<file path="config.mk">
export PLATFORM = asap7
export DESIGN_NAME = trk_nco_flat
export DESIGN_NICKNAME = d
export VERILOG_FILES = /design/src/rtl/trk_nco_if.sv /design/src/rtl/trk_nco.sv /design/src/flat_wrapper.sv
export SDC_FILE = /design/constraint.sdc
export NUM_CORES = 1
export LEC_CHECK = 0
export ABC_CLOCK_PERIOD_IN_PS = 400
export BUFFER_PORTS_ARGS = -buffer_cell BUFx4_ASAP7_75t_R
export CORE_ASPECT_RATIO = 1.1
export CORE_MARGIN = 1.2
export CORE_UTILIZATION = 40
export CORNER = BC
export CTS_CLUSTER_DIAMETER = 15
export CTS_CLUSTER_SIZE = 30
export DETAILED_ROUTE_END_ITERATION = 10
export SLEW_MARGIN = 20
export SYNTH_ARGS = -nofsm -noshare
export SYNTH_HDL_FRONTEND = slang
export SYNTH_SLANG_ARGS = --single-unit
</file>
<file path="constraint.sdc">
# times in ps, capacitances in fF
create_clock -name rx_clk -period 400 [get_ports rx_clk]
set_input_delay 40 -clock rx_clk [delete_from_list [all_inputs] [get_ports rx_clk]]
set_output_delay 40 -clock rx_clk [all_outputs]
set_load 2 [all_outputs]
</file>
<file path="src/rtl/trk_nco_if.sv">
// Code/carrier NCO bus: FCW and phase-load inputs toward the NCO, chip/phase outputs back.
// Latency: n/a (signal bundle only).
// Backpressure: none; every signal is sampled or produced once per rx_clk cycle.
//
// Ports (slave = NCO side, master = loop filter / acquisition / correlator side):
//   rx_prn_fcw, rx_car_fcw        32-bit code and carrier frequency control words
//   rx_load, rx_load_chip/_car    one-cycle initial-phase load
//   tx_prn_sop, tx_chip_en        one-cycle epoch and chip-advance strobes
//   tx_chip_idx, tx_code_phase    chip index and fractional code phase
//   tx_car_phase, tx_car_quad     carrier phase and its top two bits
//   tx_epoch_cnt                  epochs since last load or reset
interface trk_nco_if;
  logic [31:0] rx_prn_fcw;
  logic [31:0] rx_car_fcw;
  logic        rx_load;
  logic [13:0] rx_load_chip;
  logic [31:0] rx_load_car;

  logic        tx_prn_sop;
  logic        tx_chip_en;
  logic [13:0] tx_chip_idx;
  logic [31:0] tx_code_phase;
  logic [31:0] tx_car_phase;
  logic [1:0]  tx_car_quad;
  logic [15:0] tx_epoch_cnt;

  modport master (
    output rx_prn_fcw, rx_car_fcw, rx_load, rx_load_chip, rx_load_car,
    input  tx_prn_sop, tx_chip_en, tx_chip_idx, tx_code_phase, tx_car_phase,
           tx_car_quad, tx_epoch_cnt
  );

  modport slave (
    input  rx_prn_fcw, rx_car_fcw, rx_load, rx_load_chip, rx_load_car,
    output tx_prn_sop, tx_chip_en, tx_chip_idx, tx_code_phase, tx_car_phase,
           tx_car_quad, tx_epoch_cnt
  );
endinterface

</file>
<file path="src/rtl/trk_nco.sv">
// Code and carrier NCO for one B1 tracking channel; emits chip strobe/index, carrier phase, epoch pulse.
// Latency: all outputs registered; load visible 1 cycle later, FCW change affects phase 2 edges later.
// Backpressure: none; free-running every rx_clk cycle, rx_load overrides accumulation.
//
// Ports:
//   rx_clk   clock, all logic on its rising edge
//   rx_rst   synchronous active-high reset; clears every register including the active FCWs
//   nco      trk_nco_if.slave bus (FCW/load inputs, chip/phase/epoch outputs)
// Parameter CODE_LEN: chips per PRN epoch (2..16383).
// Build option TRK_NCO_EPOCH_ALIGN_EN: when defined, the active FCWs are only adopted at
// load and at the epoch-wrap edge, so the rate is constant across each PRN epoch.
module trk_nco #(
  parameter int CODE_LEN = 2046
) (
  input  logic     rx_clk,
  input  logic     rx_rst,
  trk_nco_if.slave nco
);

  localparam logic [13:0] LAST_CHIP = 14'(CODE_LEN - 1);
  localparam logic [13:0] LEN_W     = 14'(CODE_LEN);

  logic [31:0] prn_fcw_a;
  logic [31:0] car_fcw_a;
  logic [31:0] code_acc;
  logic [31:0] car_acc;
  logic [13:0] chip_idx;
  logic [15:0] epoch_cnt;
  logic        chip_en;
  logic        prn_sop;

  logic [32:0] code_sum;
  logic        carry;
  logic        wrap;
  logic [13:0] load_idx;

  always_comb begin
    code_sum = {1'b0, code_acc} + {1'b0, prn_fcw_a};
    carry    = code_sum[32];
    wrap     = carry && (chip_idx == LAST_CHIP);
    // Out-of-range load index falls back to chip 0 rather than an illegal index.
    load_idx = (nco.rx_load_chip >= LEN_W) ? 14'd0 : nco.rx_load_chip;
  end

  // Active FCWs: the accumulators only ever see these registered copies.
  always_ff @(posedge rx_clk) begin
    if (rx_rst) begin
      prn_fcw_a <= '0;
      car_fcw_a <= '0;
`ifdef TRK_NCO_EPOCH_ALIGN_EN
    end else if (nco.rx_load || wrap) begin
`else
    end else begin
`endif
      prn_fcw_a <= nco.rx_prn_fcw;
      car_fcw_a <= nco.rx_car_fcw;
    end
  end

  always_ff @(posedge rx_clk) begin
    if (rx_rst) begin
      code_acc  <= '0;
      car_acc   <= '0;
      chip_idx  <= '0;
      epoch_cnt <= '0;
      chip_en   <= 1'b0;
      prn_sop   <= 1'b0;
    end else if (nco.rx_load) begin
      // Load wins over any carry in the same cycle; strobes are suppressed.
      code_acc  <= '0;
      car_acc   <= nco.rx_load_car;
      chip_idx  <= load_idx;
      epoch_cnt <= '0;
      chip_en   <= 1'b0;
      prn_sop   <= 1'b0;
    end else begin
      code_acc <= code_sum[31:0];
      car_acc  <= car_acc + car_fcw_a;
      chip_en  <= carry;
      prn_sop  <= wrap;
      if (wrap) begin
        chip_idx  <= '0;
        epoch_cnt <= epoch_cnt + 16'd1;
      end else if (carry) begin
        chip_idx <= chip_idx + 14'd1;
      end
    end
  end

  assign nco.tx_prn_sop    = prn_sop;
  assign nco.tx_chip_en    = chip_en;
  assign nco.tx_chip_idx   = chip_idx;
  assign nco.tx_code_phase = code_acc;
  assign nco.tx_car_phase  = car_acc;
  assign nco.tx_car_quad   = car_acc[31:30];
  assign nco.tx_epoch_cnt  = epoch_cnt;

endmodule

</file>
<file path="src/flat_wrapper.sv">
// flat-port wrapper written by rule: the top's interface ports become plain ports
module trk_nco_flat 
#(
  parameter int CODE_LEN = 2046
)
  (rx_clk, rx_rst, nco_rx_prn_fcw, nco_rx_car_fcw, nco_rx_load, nco_rx_load_chip, nco_rx_load_car, nco_tx_prn_sop, nco_tx_chip_en, nco_tx_chip_idx, nco_tx_code_phase, nco_tx_car_phase, nco_tx_car_quad, nco_tx_epoch_cnt);
  trk_nco_if nco_i ();
  input  logic rx_clk;
  input  logic rx_rst;
  input wire logic [$bits(nco_i.rx_prn_fcw)-1:0] nco_rx_prn_fcw;
  input wire logic [$bits(nco_i.rx_car_fcw)-1:0] nco_rx_car_fcw;
  input wire logic [$bits(nco_i.rx_load)-1:0] nco_rx_load;
  input wire logic [$bits(nco_i.rx_load_chip)-1:0] nco_rx_load_chip;
  input wire logic [$bits(nco_i.rx_load_car)-1:0] nco_rx_load_car;
  output wire logic [$bits(nco_i.tx_prn_sop)-1:0] nco_tx_prn_sop;
  output wire logic [$bits(nco_i.tx_chip_en)-1:0] nco_tx_chip_en;
  output wire logic [$bits(nco_i.tx_chip_idx)-1:0] nco_tx_chip_idx;
  output wire logic [$bits(nco_i.tx_code_phase)-1:0] nco_tx_code_phase;
  output wire logic [$bits(nco_i.tx_car_phase)-1:0] nco_tx_car_phase;
  output wire logic [$bits(nco_i.tx_car_quad)-1:0] nco_tx_car_quad;
  output wire logic [$bits(nco_i.tx_epoch_cnt)-1:0] nco_tx_epoch_cnt;
  assign nco_i.rx_prn_fcw = nco_rx_prn_fcw;
  assign nco_i.rx_car_fcw = nco_rx_car_fcw;
  assign nco_i.rx_load = nco_rx_load;
  assign nco_i.rx_load_chip = nco_rx_load_chip;
  assign nco_i.rx_load_car = nco_rx_load_car;
  assign nco_tx_prn_sop = nco_i.tx_prn_sop;
  assign nco_tx_chip_en = nco_i.tx_chip_en;
  assign nco_tx_chip_idx = nco_i.tx_chip_idx;
  assign nco_tx_code_phase = nco_i.tx_code_phase;
  assign nco_tx_car_phase = nco_i.tx_car_phase;
  assign nco_tx_car_quad = nco_i.tx_car_quad;
  assign nco_tx_epoch_cnt = nco_i.tx_epoch_cnt;
  trk_nco #(.CODE_LEN(CODE_LEN)) u_core (.rx_clk(rx_clk), .rx_rst(rx_rst), .nco(nco_i));
endmodule
</file>
==> metrics.txt, run 1 <==
first-pass GRT wire length=5.36 mm; pre-CTS setup slack=58.9 ps; flops & latches, synth=160; Detail Route Antenna Nets=0; IO buf count=210; Core Area=369 sq um; Non-Filler Cell Area, Final=188 sq um; actual slew at the worst max-slew pin=159 ps; maximum clock path buffer count=2; Die ar.=476 sq um; Nets=1591; most frequent cells in the layout=211 x BUFx4, 160 x DFFHQNx1, 138 x AND2x2; clock network fraction of total power=34.9%; fin cells=1636; antenna cells=0; worst setup path startpoint=u_core.nco.tx_code_phase[0]; P_int=1.25 mW; Post-Route Skew=5.10 ps; M2 Usage GRT=20.1%; GR Util All Layers=8.80%; H-tree levels=4; RSZ-0062 raised after global routing=false; total negative slack=0 ps; Die Wd=20.9 um; Hold/Removal Path Class=in -> reg; Cell Area, Synth=151 sq um; reg2reg path depth=10; WP buf/inv=0; GRT Max-Usage Layer=M2; Overall Power=1.71 mW; Setup crit end=u_core.nco.tx_epoch_cnt[9]; register area share after synthesis=30.9%; vias=11200; Setup-failing EPs final=0; most frequent cell on the critical path=MAJx2; CP top delay family=compound AO/OA/AOI/OAI gates; root buffer cell=BUFx4; Reg power frac=39.9%; clk sinks=160; pin count of the biggest net entering global routing=62; placed cell area=174 sq um; Post-CTS Repair Setup Buffers=0; status=completed; worst r2r dst=u_core.nco.tx_epoch_cnt[9]; fin crit share=85.5%; Peak VDD IR=3.35 mV; max incr delay on CP=53 ps; share of layout cells above drive strength 1=61.0%; Routed Wire Length=3.44 mm; CP max FO=22; Worst Setup Path Type=reg -> reg; GRT Residual Overflow=0; minimum clock period=342 ps; Cell Rows=74; M4 GRT Util=2.57%; CP required=454 ps; Syn-to-layout area delta=24.4%; Switch Pwr=458 uW; post-DR vias/cell=6.84; Startpoint Class=flop; Yosys warning count=1; Critical Path, Cell by Cell=NOR2x1 -> FAx1 -> MAJx2 -> MAJx2 -> OA221x2 -> OA211x2 -> OR3x1 -> AO21x2 -> OAI21x1 -> AND3x2; CP max-delay cell=AO21x2; routed len/inst=2.11 um; Crit path arrival time=396 ps; HPWL after DPL=2.68 mm; FMAX=2930 MHz; Syn Nets=1281; CTS tree=done; leakage power=135 nW; RR Startpoint=u_core.nco.tx_code_phase[0]; crit end category=flop; clock latency on the worst-skew pair=66 ps; R2R setup slack=58 ps; switch share=26.7%; 1st-iter DRT viols=244; syn avg cell area=0.129 sq um; fin. max-slew vios=0; vias in the first global route=10700; Starting Density=40.9%; M3 Track Usage GR=17.5%; DR pass1 iterations=4; final setup margin=58.2 ps; DRC Markers=0; pwr dens=9120 nW/um^2; placed cells=1489; Distinct cells, synth=45; Logic pwr share=25.2%; Critical Path Stages=10; Max-Cap Viols=0; utilization after layout=50.9%; Synth Instances=1166; Fin. Hold Viols=0; hold slack=3.52 ps; cts bufs inserted=17; Max transition margin=50.5%; die height=22.8 um; GPL Wtd Cong=0.561; CTS resizes=0; I/O pins=211; fill count=1906; Worst-path clk slew=14 ps; most common cell after layout, fill and taps aside=BUFx4
[per-layer routing]
metal,vias up,wire [um]
M6,0,0
M5,0,129
M7,-,0
M3,506,1630
M1,4580,-
M2,5977,1430
M4,128,257
[logic make-up (layout without fill, tap and decap cells)]
family | count (synthesis) | after routing | share of synthesized area (%)
and+or+nand+nor | 415 | 415 | 25.0
xor gates and xnor gates | 131 | 131 | 13.9
DFF | 160 | 160 | 30.9
adders and majority gates | 46 | 46 | 4.10
AOI/OAI and AO/OA | 259 | 259 | 20.5
buffers and inverters | 155 | 477 | 5.55
[worst register-to-register path: stages (launching register included)]
cell,delay (ps)
DFFHQNx1,48
NOR2x1,15
FAx1,22
MAJx2,25
MAJx2,23
OA221x2,28
OA211x2,30
OR3x1,42
AO21x2,54
OAI21x1,23
AND3x2,21
[state kept, by name, indices dropped and copies added (netlist names)]
register	cells
u_core.nco.tx_car_phase	32
u_core.nco.tx_prn_sop	1
u_core.nco.tx_chip_idx	14
u_core.nco.tx_code_phase	32
u_core.nco.tx_chip_en	1
u_core.car_fcw_a	32
u_core.nco.tx_epoch_cnt	16
u_core.prn_fcw_a	32
[power groups by stage]
stage          clock network (mW)  logic [mW]  registers, mW
2_1_floorplan                   0       0.315          0.692
3_3_place_gp                    0       0.408          0.700
3_5_place_dp                    0       0.407          0.700
4_1_cts                     0.607       0.431          0.683
5_1_grt                     0.627       0.450          0.685
6_report                    0.597       0.432          0.682
[synthesized netlist by cell type, drive strengths merged]
cell type  number  area [sq um]
AO22            3         0.394
AO211           4         0.933
NOR2           23          2.01
OA221           1         0.233
AOI22           4         0.583
BUF            38          3.25
DFFHQN        160          46.7
AND2          138          12.1
INV           117          5.12
AOI221          1         0.204
AO31            1         0.233
OR2            68          5.95
AND5            1         0.117
NOR3            2         0.321
XNOR2          70          11.3
MAJ            44          5.77
XOR2           61          9.78
OAI22           4         0.583
OR5             4         0.467
NAND3           4         0.642
OR3            35          3.12
AND4           27          2.76
AO221           7          1.02
OR4            18          1.87
OA22           13          1.90
AO21           30          2.64
AOI211          5         0.875
OAI21          27          3.15
AO32           12          1.40
AND3           30          2.74
AOI21          12          1.40
OA21           84          8.57
OA222           4         0.700
NAND2          65          5.69
OA211          41          4.78
OA31            6          1.31
FA              2         0.408
[worst min path at each step]
stage                                start                     endpoint  slack, ps  cells past startpoint
6_report               nco_rx_load_car[29]  u_core.nco.tx_car_phase[29]          4                      3
3_5_place_dp   u_core.nco.tx_epoch_cnt[15]  u_core.nco.tx_epoch_cnt[15]         51                      2
2_1_floorplan            nco_rx_car_fcw[0]          u_core.car_fcw_a[0]         42                      1
3_3_place_gp   u_core.nco.tx_epoch_cnt[15]  u_core.nco.tx_epoch_cnt[15]         51                      2
4_1_cts                  nco_rx_prn_fcw[6]          u_core.prn_fcw_a[6]       0.02                      3
5_1_grt                 nco_rx_prn_fcw[10]         u_core.prn_fcw_a[10]      0.004                      3
[repair_timing]
| action | in CTS | in global routing |
|---|---|---|
| endpoints found under the hold margin | 82 | 16 |
| hold buffers | 100 | 16 |
| endpoints found under the setup margin | 0 | 0 |
[layout make-up]
| class | count | area, sq um | share of cell area (%) |
|---|---|---|---|
| Tap cell | 148 | 4.32 | 2.30 |
| Inverter | 117 | 5.13 | 2.73 |
| Sequential cell | 160 | 46.7 | 24.9 |
| Multi-Input combinational cell | 851 | 95.9 | 51.1 |
| Clock buffer | 25 | 4.96 | 2.64 |
| Timing Repair Buffer | 329 | 30.3 | 16.1 |
| Clock inverter | 6 | 0.496 | 0.264 |
Note: power is estimated with default switching activity, not from simulation.
==> run 2, diff against run 1 <==
--- a/config.mk
+++ b/config.mk
@@ -5,6 +5,7 @@
 export SDC_FILE = /design/constraint.sdc
 export NUM_CORES = 1
 export LEC_CHECK = 0
+export ABC_AREA = 1
 export ABC_CLOCK_PERIOD_IN_PS = 400
 export BUFFER_PORTS_ARGS = -buffer_cell BUFx4_ASAP7_75t_R
 export CORE_ASPECT_RATIO = 1.1
@@ -14,6 +15,7 @@
 export CTS_CLUSTER_DIAMETER = 15
 export CTS_CLUSTER_SIZE = 30
 export DETAILED_ROUTE_END_ITERATION = 10
+export SETUP_SLACK_MARGIN = 5.0
 export SLEW_MARGIN = 20
 export SYNTH_ARGS = -nofsm -noshare
 export SYNTH_HDL_FRONTEND = slang
==> run 2 against run 1 <==
Synthesized area grew 11%. Register-to-register slack lost 4 ps. Largest power group is now the clock network. Maximum frequency decreased by 1.1%. Core utilization grew 0.070 points. Combinational power up 8.3%. Critical path type unchanged. Worst setup slack lost 3.6 ps.
==> metrics.txt, run 2 <==
asr flop ratio synth=0% (unchanged); syn avg cell area=0.118 sq um (-9.0%); Peak VDD IR=4.03 mV (+20%); Crit path arrival time=405 ps (+9 ps); Routed Wire Length=3.74 mm (+8.5%); pwr dens=8860 nW/um^2 (-2.8%); worst setup path startpoint=u_core.nco.tx_code_phase[0]; Die ar.=521 sq um (+9.4%); vias in the first global route=12000 (+12%); Synth Instances=1417 (+22%); vias=12100 (+8.2%); HPWL after DPL=3.05 mm (+14%); largest cells by area after synthesis=DFFHQNx1 28%, AOI21x1 11%, NOR2x1 7.9%; Setup-failing EPs final=0 (unchanged); Post-CTS Repair Setup Buffers=0 (unchanged); GR Util All Layers=8.86% (+0.054 points); Overall Power=1.84 mW (+7.6%); hold_buf cts=130 (+30%); Starting Density=40.9% (about the same); M3 routed WL=1.94 mm (+19%); RR Startpoint=u_core.nco.tx_code_phase[0]; Yosys warning count=1 (unchanged); CP required=460 ps (+5 ps); most frequent cell after synthesis=INVx1; register area share after synthesis=27.9% (-3.0 points); status=completed; share of layout cells above drive strength 1=42.4% (-19 points); fin crit share=86.4% (+0.91 points); IO buf count=210 (unchanged); Synth top cells by count=237 x INVx1, 160 x DFFHQNx1, 157 x AOI21x1; Worst Setup Path Type=reg -> reg; clock latency on the worst-skew pair=66 ps (about the same); Critical Path, Cell by Cell=NOR2x1 -> FAx1 -> NOR2x1 -> AOI21x1 -> OAI21x1 -> AOI21x1 -> OAI21x1 -> INVx5 -> NOR2x2 -> NAND2x1 -> AOI21x1; Syn-to-layout area delta=24.6%; Nets=1878 (+18%); GPL Wtd Cong=0.566 (+0.96%); DRC Markers=0 (unchanged); Worst-path clk slew=13 ps (about the same); post-synth top area share=27.9% (-3.0 points); CP max-delay cell=NOR2x2; Top FF cell, synth=DFFHQNx1; fill count=2225 (+17%); CTS resizes=0 (unchanged); post-DR vias/cell=6.28 (-8.2%); minimum clock period=345 ps (+3.64 ps); max incr delay on CP=52 ps (about the same); hold_sp=nco_rx_load_car[14]; crit end category=flop; Max transition margin=55.3% (+4.8 points); M2 Wirelength=1.40 mm (-2.3%); M4 Wirelength=227 um (-12%); Yosys top cell by area=DFFHQNx1; 1st-iter DRT viols=112 (-54%); I/O pins=211 (unchanged); most common cell after layout, fill and taps aside=INVx1; Post-Route Skew=4.94 ps (-0.155 ps); pin count of the biggest net entering global routing=56 (-9.7%); GRT Residual Overflow=0 (unchanged); fin. max-slew vios=0 (unchanged); first-pass GRT wire length=5.88 mm (+9.6%); Syn Nets=1532 (+20%); most frequent cells in the layout=236 x INVx1, 211 x BUFx4, 160 x DFFHQNx1; DR pass1 iterations=3 (-1); clk sinks=160 (unchanged); Distinct cells, synth=36 (-20%); Core Area=408 sq um (+11%); Hold/Removal Path Class=in -> reg; cts bufs inserted=17 (unchanged); FMAX=2890 MHz (-1.1%); Detail Route Antenna Nets=0 (unchanged); maximum clock path buffer count=2 (unchanged); H-tree levels=4 (unchanged); die height=23.8 um (+4.6%); Cell Rows=78 (+5.4%); Cell Area, Synth=167 sq um (+11%); Startpoint Class=flop; actual slew at the worst max-slew pin=143 ps (-15.3 ps); root buffer cell=BUFx4; CP max FO=17 (-23%); Max-Cap Viols=0 (unchanged); leakage power=140 nW (+3.9%); antenna cells=0 (unchanged); routed len/inst=1.94 um (-8.0%); Fin. Hold Viols=0 (unchanged); WP buf/inv=1 (+1); total negative slack=0 ps (unchanged); Die Wd=21.9 um (+4.6%); CP top delay family=simple AND/OR/NAND/NOR gates; flops & latches, synth=160 (unchanged); CTS tree=done; RSZ-0062 raised after global routing=false; most frequent cell on the critical path=AOI21x1
[run 2: layout make-up]
cell class	count	area [sq um]	area share, %
timing repair buffer	361	32.6	15.7
inverter	245	10.9	5.24
sequential	160	46.7	22.4
clock inverter	3	0.219	0.105
clock buffer	27	6.33	3.04
tap	156	4.55	2.19
multi-input combinational	978	107	51.3
[run 2: metal layers]
metal	GRT usage [%]	share of wire, %	vias to the layer above
M2	17.7	37	6436
M1	-	-	5087
M4	2.69	6.1	141
M3	19.6	52	449
M5	2.91	4.5	0
M6	0	0	0
M7	0	0	-
[run 2: cell families (layout without fill, tap and decap cells)]
logic type / count (synthesis) / in the layout / synth area share (%)
DFF: 160 / 160 / 27.9
and+or+nand+nor: 474 / 474 / 26.4
adders and majority gates: 25 / 25 / 2.05
buffers and inverters: 279 / 636 / 8.13
AOI/OAI and AO/OA: 361 / 361 / 24.0
xor gates and xnor gates: 118 / 118 / 11.4
[run 2: worst paths after layout]
kind	end	slack, ps	cells past startpoint
worst max register to register	u_core.nco.tx_epoch_cnt[0]	55	11
worst max-delay path	u_core.nco.tx_epoch_cnt[0]	55	11
worst min-delay path	u_core.nco.tx_car_phase[14]	4	3
worst min register to register	u_core.nco.tx_code_phase[0]	47	2
[run 2: stage by stage]
step	area (sq um)	util (%)	cells	worst slack, ps	hold WS [ps]
global placement	191	46.7	1754	55.0	48.7
CTS	207	50.7	1914	52.8	0.0112
finish	208	50.9	1930	54.5	3.58
detailed placement	191	46.7	1754	50.0	49.6
global route	208	50.9	1930	37.9	0.0316
floorplan	167	-	1417	113	42.2
[run 2: power by group]
| part | switching (mW) | internal, mW | leakage, nW | total (mW) |
|---|---|---|---|---|
| Combinational | 0.221 | 0.247 | 108 | 0.468 |
| Sequential | 0.0349 | 0.636 | 25.8 | 0.671 |
| Clock | 0.247 | 0.455 | 6.31 | 0.702 |
[run 2: worst min-delay path: cells and delay by family]
kind	cells	cell delay, ps
AOI/OAI and AO/OA	2	25
buffers and inverters	1	15
==> run 3, diff against run 2 <==
--- a/config.mk
+++ b/config.mk
@@ -15,6 +15,7 @@
 export CTS_CLUSTER_DIAMETER = 15
 export CTS_CLUSTER_SIZE = 30
 export DETAILED_ROUTE_END_ITERATION = 10
+export REMOVE_ABC_BUFFERS = 1
 export SETUP_SLACK_MARGIN = 5.0
 export SLEW_MARGIN = 20
 export SYNTH_ARGS = -nofsm -noshare
==> run 3 against run 2 <==
Critical path depth did not move. Clock skew down 0.13 ps. Via count about the same. Sequential share of layout area is essentially flat. Combinational power grew 0.9%. Critical endpoint is now u_core.nco.tx_epoch_cnt[14].
==> metrics.txt, run 3 (synthesized netlist as in run 2, its figures left out) <==
Cell Rows=78 (unchanged); reg2reg path depth=11 (unchanged); worst r2r dst=u_core.nco.tx_epoch_cnt[14]; CP required=461 ps (about the same); share of layout cells above drive strength 1=43.0% (+0.58 points); Peak VDD IR=3.21 mV (-20%); leakage power=140 nW (-0.22%); RR Startpoint=u_core.nco.tx_code_phase[0]; hold_sp=nco_rx_load_car[28]; Crit path arrival time=407 ps (+2 ps); most frequent cells in the layout=236 x INVx1, 211 x BUFx4, 160 x BUFx2, 160 x DFFHQNx1, 157 x AOI21x1; pin count of the biggest net entering global routing=45 (-20%); clk sinks=160 (unchanged); CP max FO=17 (unchanged); vias=12100 (-0.074%); fin. max-slew vios=0 (unchanged); sequential cell area=46.7 sq um (unchanged); final setup margin=53.6 ps (-0.981 ps); HPWL after DPL=3.03 mm (-0.82%); routed len/inst=1.91 um (-1.4%); Post-CTS Repair Setup Buffers=0 (unchanged); Max transition margin=52.5% (-2.7 points); fill count=2265 (+1.8%); IO buf count=210 (unchanged); actual slew at the worst max-slew pin=152 ps (+8.71 ps); Reg power frac=38.4% (+1.9 points); clock latency on the worst-skew pair=66 ps (about the same); clock network fraction of total power=34.6% (-3.5 points); root buffer cell=BUFx4; DRC Markers=0 (unchanged); CTS resizes=0 (unchanged); Hold/Removal Path Class=in -> reg; RSZ-0062 raised after global routing=false; Max-Cap Viols=0 (unchanged); pre-CTS setup slack=47.4 ps (-2.61 ps); GRT Residual Overflow=0 (unchanged); Hold Crit Endpoint=u_core.nco.tx_car_phase[28]; Worst-path clk slew=15 ps (+2 ps); antenna cells=0 (unchanged); vias in the first global route=12100 (+0.70%); max incr delay on CP=52 ps (about the same); Detail Route Antenna Nets=0 (unchanged); Starting Density=40.9% (unchanged); CP max-delay cell=NOR2x2; Die ar.=521 sq um (unchanged); P_int=1.23 mW (-7.9%); post-DR vias/cell=6.21 (-1.0%); DR pass1 iterations=4 (+1); GR Util All Layers=8.84% (-0.023 points); Logic pwr share=27.0% (+1.6 points); worst hold stages=4 (+1); Nets=1895 (+0.91%); 1st-iter DRT viols=118 (+5.4%); status=completed; minimum clock period=346 ps (+0.981 ps); most frequent cell on the critical path=AOI21x1; most common cell after layout, fill and taps aside=INVx1; switch share=29.5% (+2.2 points); Routed Wire Length=3.72 mm (-0.48%); Post-Route Skew=4.81 ps (-0.135 ps); GPL Wtd Cong=0.623 (+10%); CP top delay family=simple AND/OR/NAND/NOR gates; die height=23.8 um (unchanged); Critical Path, Cell by Cell=NOR2x1 -> FAx1 -> NOR2x1 -> AOI21x1 -> OAI21x1 -> AOI21x1 -> OAI21x1 -> INVx5 -> NOR2x2 -> NAND2x1 -> AOI21x1; pwr dens=8400 nW/um^2 (-5.2%); fin crit share=86.6% (+0.25 points); Setup-failing EPs final=0 (unchanged); Core Area=408 sq um (unchanged); Startpoint Class=flop; maximum clock path buffer count=2 (unchanged); FMAX=2890 MHz (-0.28%); multi-input logic area=107 sq um (unchanged); WP buf/inv=1 (unchanged); Worst Setup Path Type=reg -> reg; Die Wd=21.9 um (unchanged); total negative slack=0 ps (unchanged); Fin. Hold Viols=0 (unchanged); H-tree levels=4 (unchanged); CTS tree=done; I/O pins=211 (unchanged); Syn-to-layout area delta=24.7%; first-pass GRT wire length=5.89 mm (+0.15%); R2R setup slack=54 ps (about the same); crit end category=flop; cts bufs inserted=17 (unchanged); Switch Pwr=516 uW (+2.5%)
## run 3: changes by cell type in the layout (fill, tap and decap cells not counted), sizes merged
cell	before	now
BUF	388	400
INV	248	254
## run 3: worst max path at each step
stage	slack [ps]	cells after the start	to	start
2_1_floorplan	81	11	u_core.nco.tx_epoch_cnt[14]	u_core.nco.tx_code_phase[0]
3_3_place_gp	55	11	u_core.nco.tx_epoch_cnt[14]	u_core.nco.tx_code_phase[0]
3_5_place_dp	47	11	u_core.nco.tx_epoch_cnt[14]	u_core.nco.tx_code_phase[0]
4_1_cts	51	11	u_core.nco.tx_epoch_cnt[14]	u_core.nco.tx_code_phase[0]
5_1_grt	38	11	u_core.nco.tx_epoch_cnt[14]	u_core.nco.tx_code_phase[0]
6_report	54	11	u_core.nco.tx_epoch_cnt[14]	u_core.nco.tx_code_phase[0]
## run 3: layout make-up
cell class,instances,share of cell area [%]
clock buffer,22,2.26
clock inverter,9,0.392
inverter,245,5.24
multi-input combinational,978,51.3
sequential,160,22.4
tap,156,2.18
timing repair buffer,378,16.3
## run 3: through the flow
stage	hold slack (ps)	std cells	cell area, sq um	utilization, %	total power [mW]
floorplan	34.7	1383	164	-	1.02
global route	0.00946	1948	208	51.0	1.80
detailed placement	49.5	1757	191	46.8	1.13
CTS	0.00226	1932	207	50.7	1.76
global placement	48.6	1757	191	46.8	1.13
finish	3.79	1948	208	51.0	1.75
## run 3: repair_timing
| item | CTS | global route |
|---|---|---|
| hold endpoints to repair | 97 | 16 |
| hold buffers | 144 | 16 |
| setup endpoints to repair | 0 | 0 |
## run 3: power by group through the flow
stage	combinational, mW	clock, mW	sequential, mW
2_1_floorplan	0.337	0	0.686
3_3_place_gp	0.439	0	0.689
3_5_place_dp	0.439	0	0.689
4_1_cts	0.472	0.617	0.671
5_1_grt	0.494	0.636	0.673
6_report	0.472	0.605	0.671
## run 3: metal layers
metal | routed length [um] | share of wire (%) | GRT usage (%) | vias up
M7 | 0 | 0 | 0 | -
M5 | 186 | 5.0 | 3.50 | 0
M3 | 1930 | 52 | 19.3 | 412
M4 | 200 | 5.4 | 2.39 | 146
M6 | 0 | 0 | 0 | 0
M1 | - | - | - | 5125
M2 | 1400 | 38 | 17.7 | 6421
## run 3: worst register-to-register path, delay by kind of cell, from the launching register on
| kind | cells | stage delay [ps] |
|---|---|---|
| adders and majority gates | 1 | 32 |
| DFF | 1 | 50 |
| and+or+nand+nor | 4 | 127 |
| buffers and inverters | 1 | 32 |
| AOI/OAI and AO/OA | 5 | 102 |
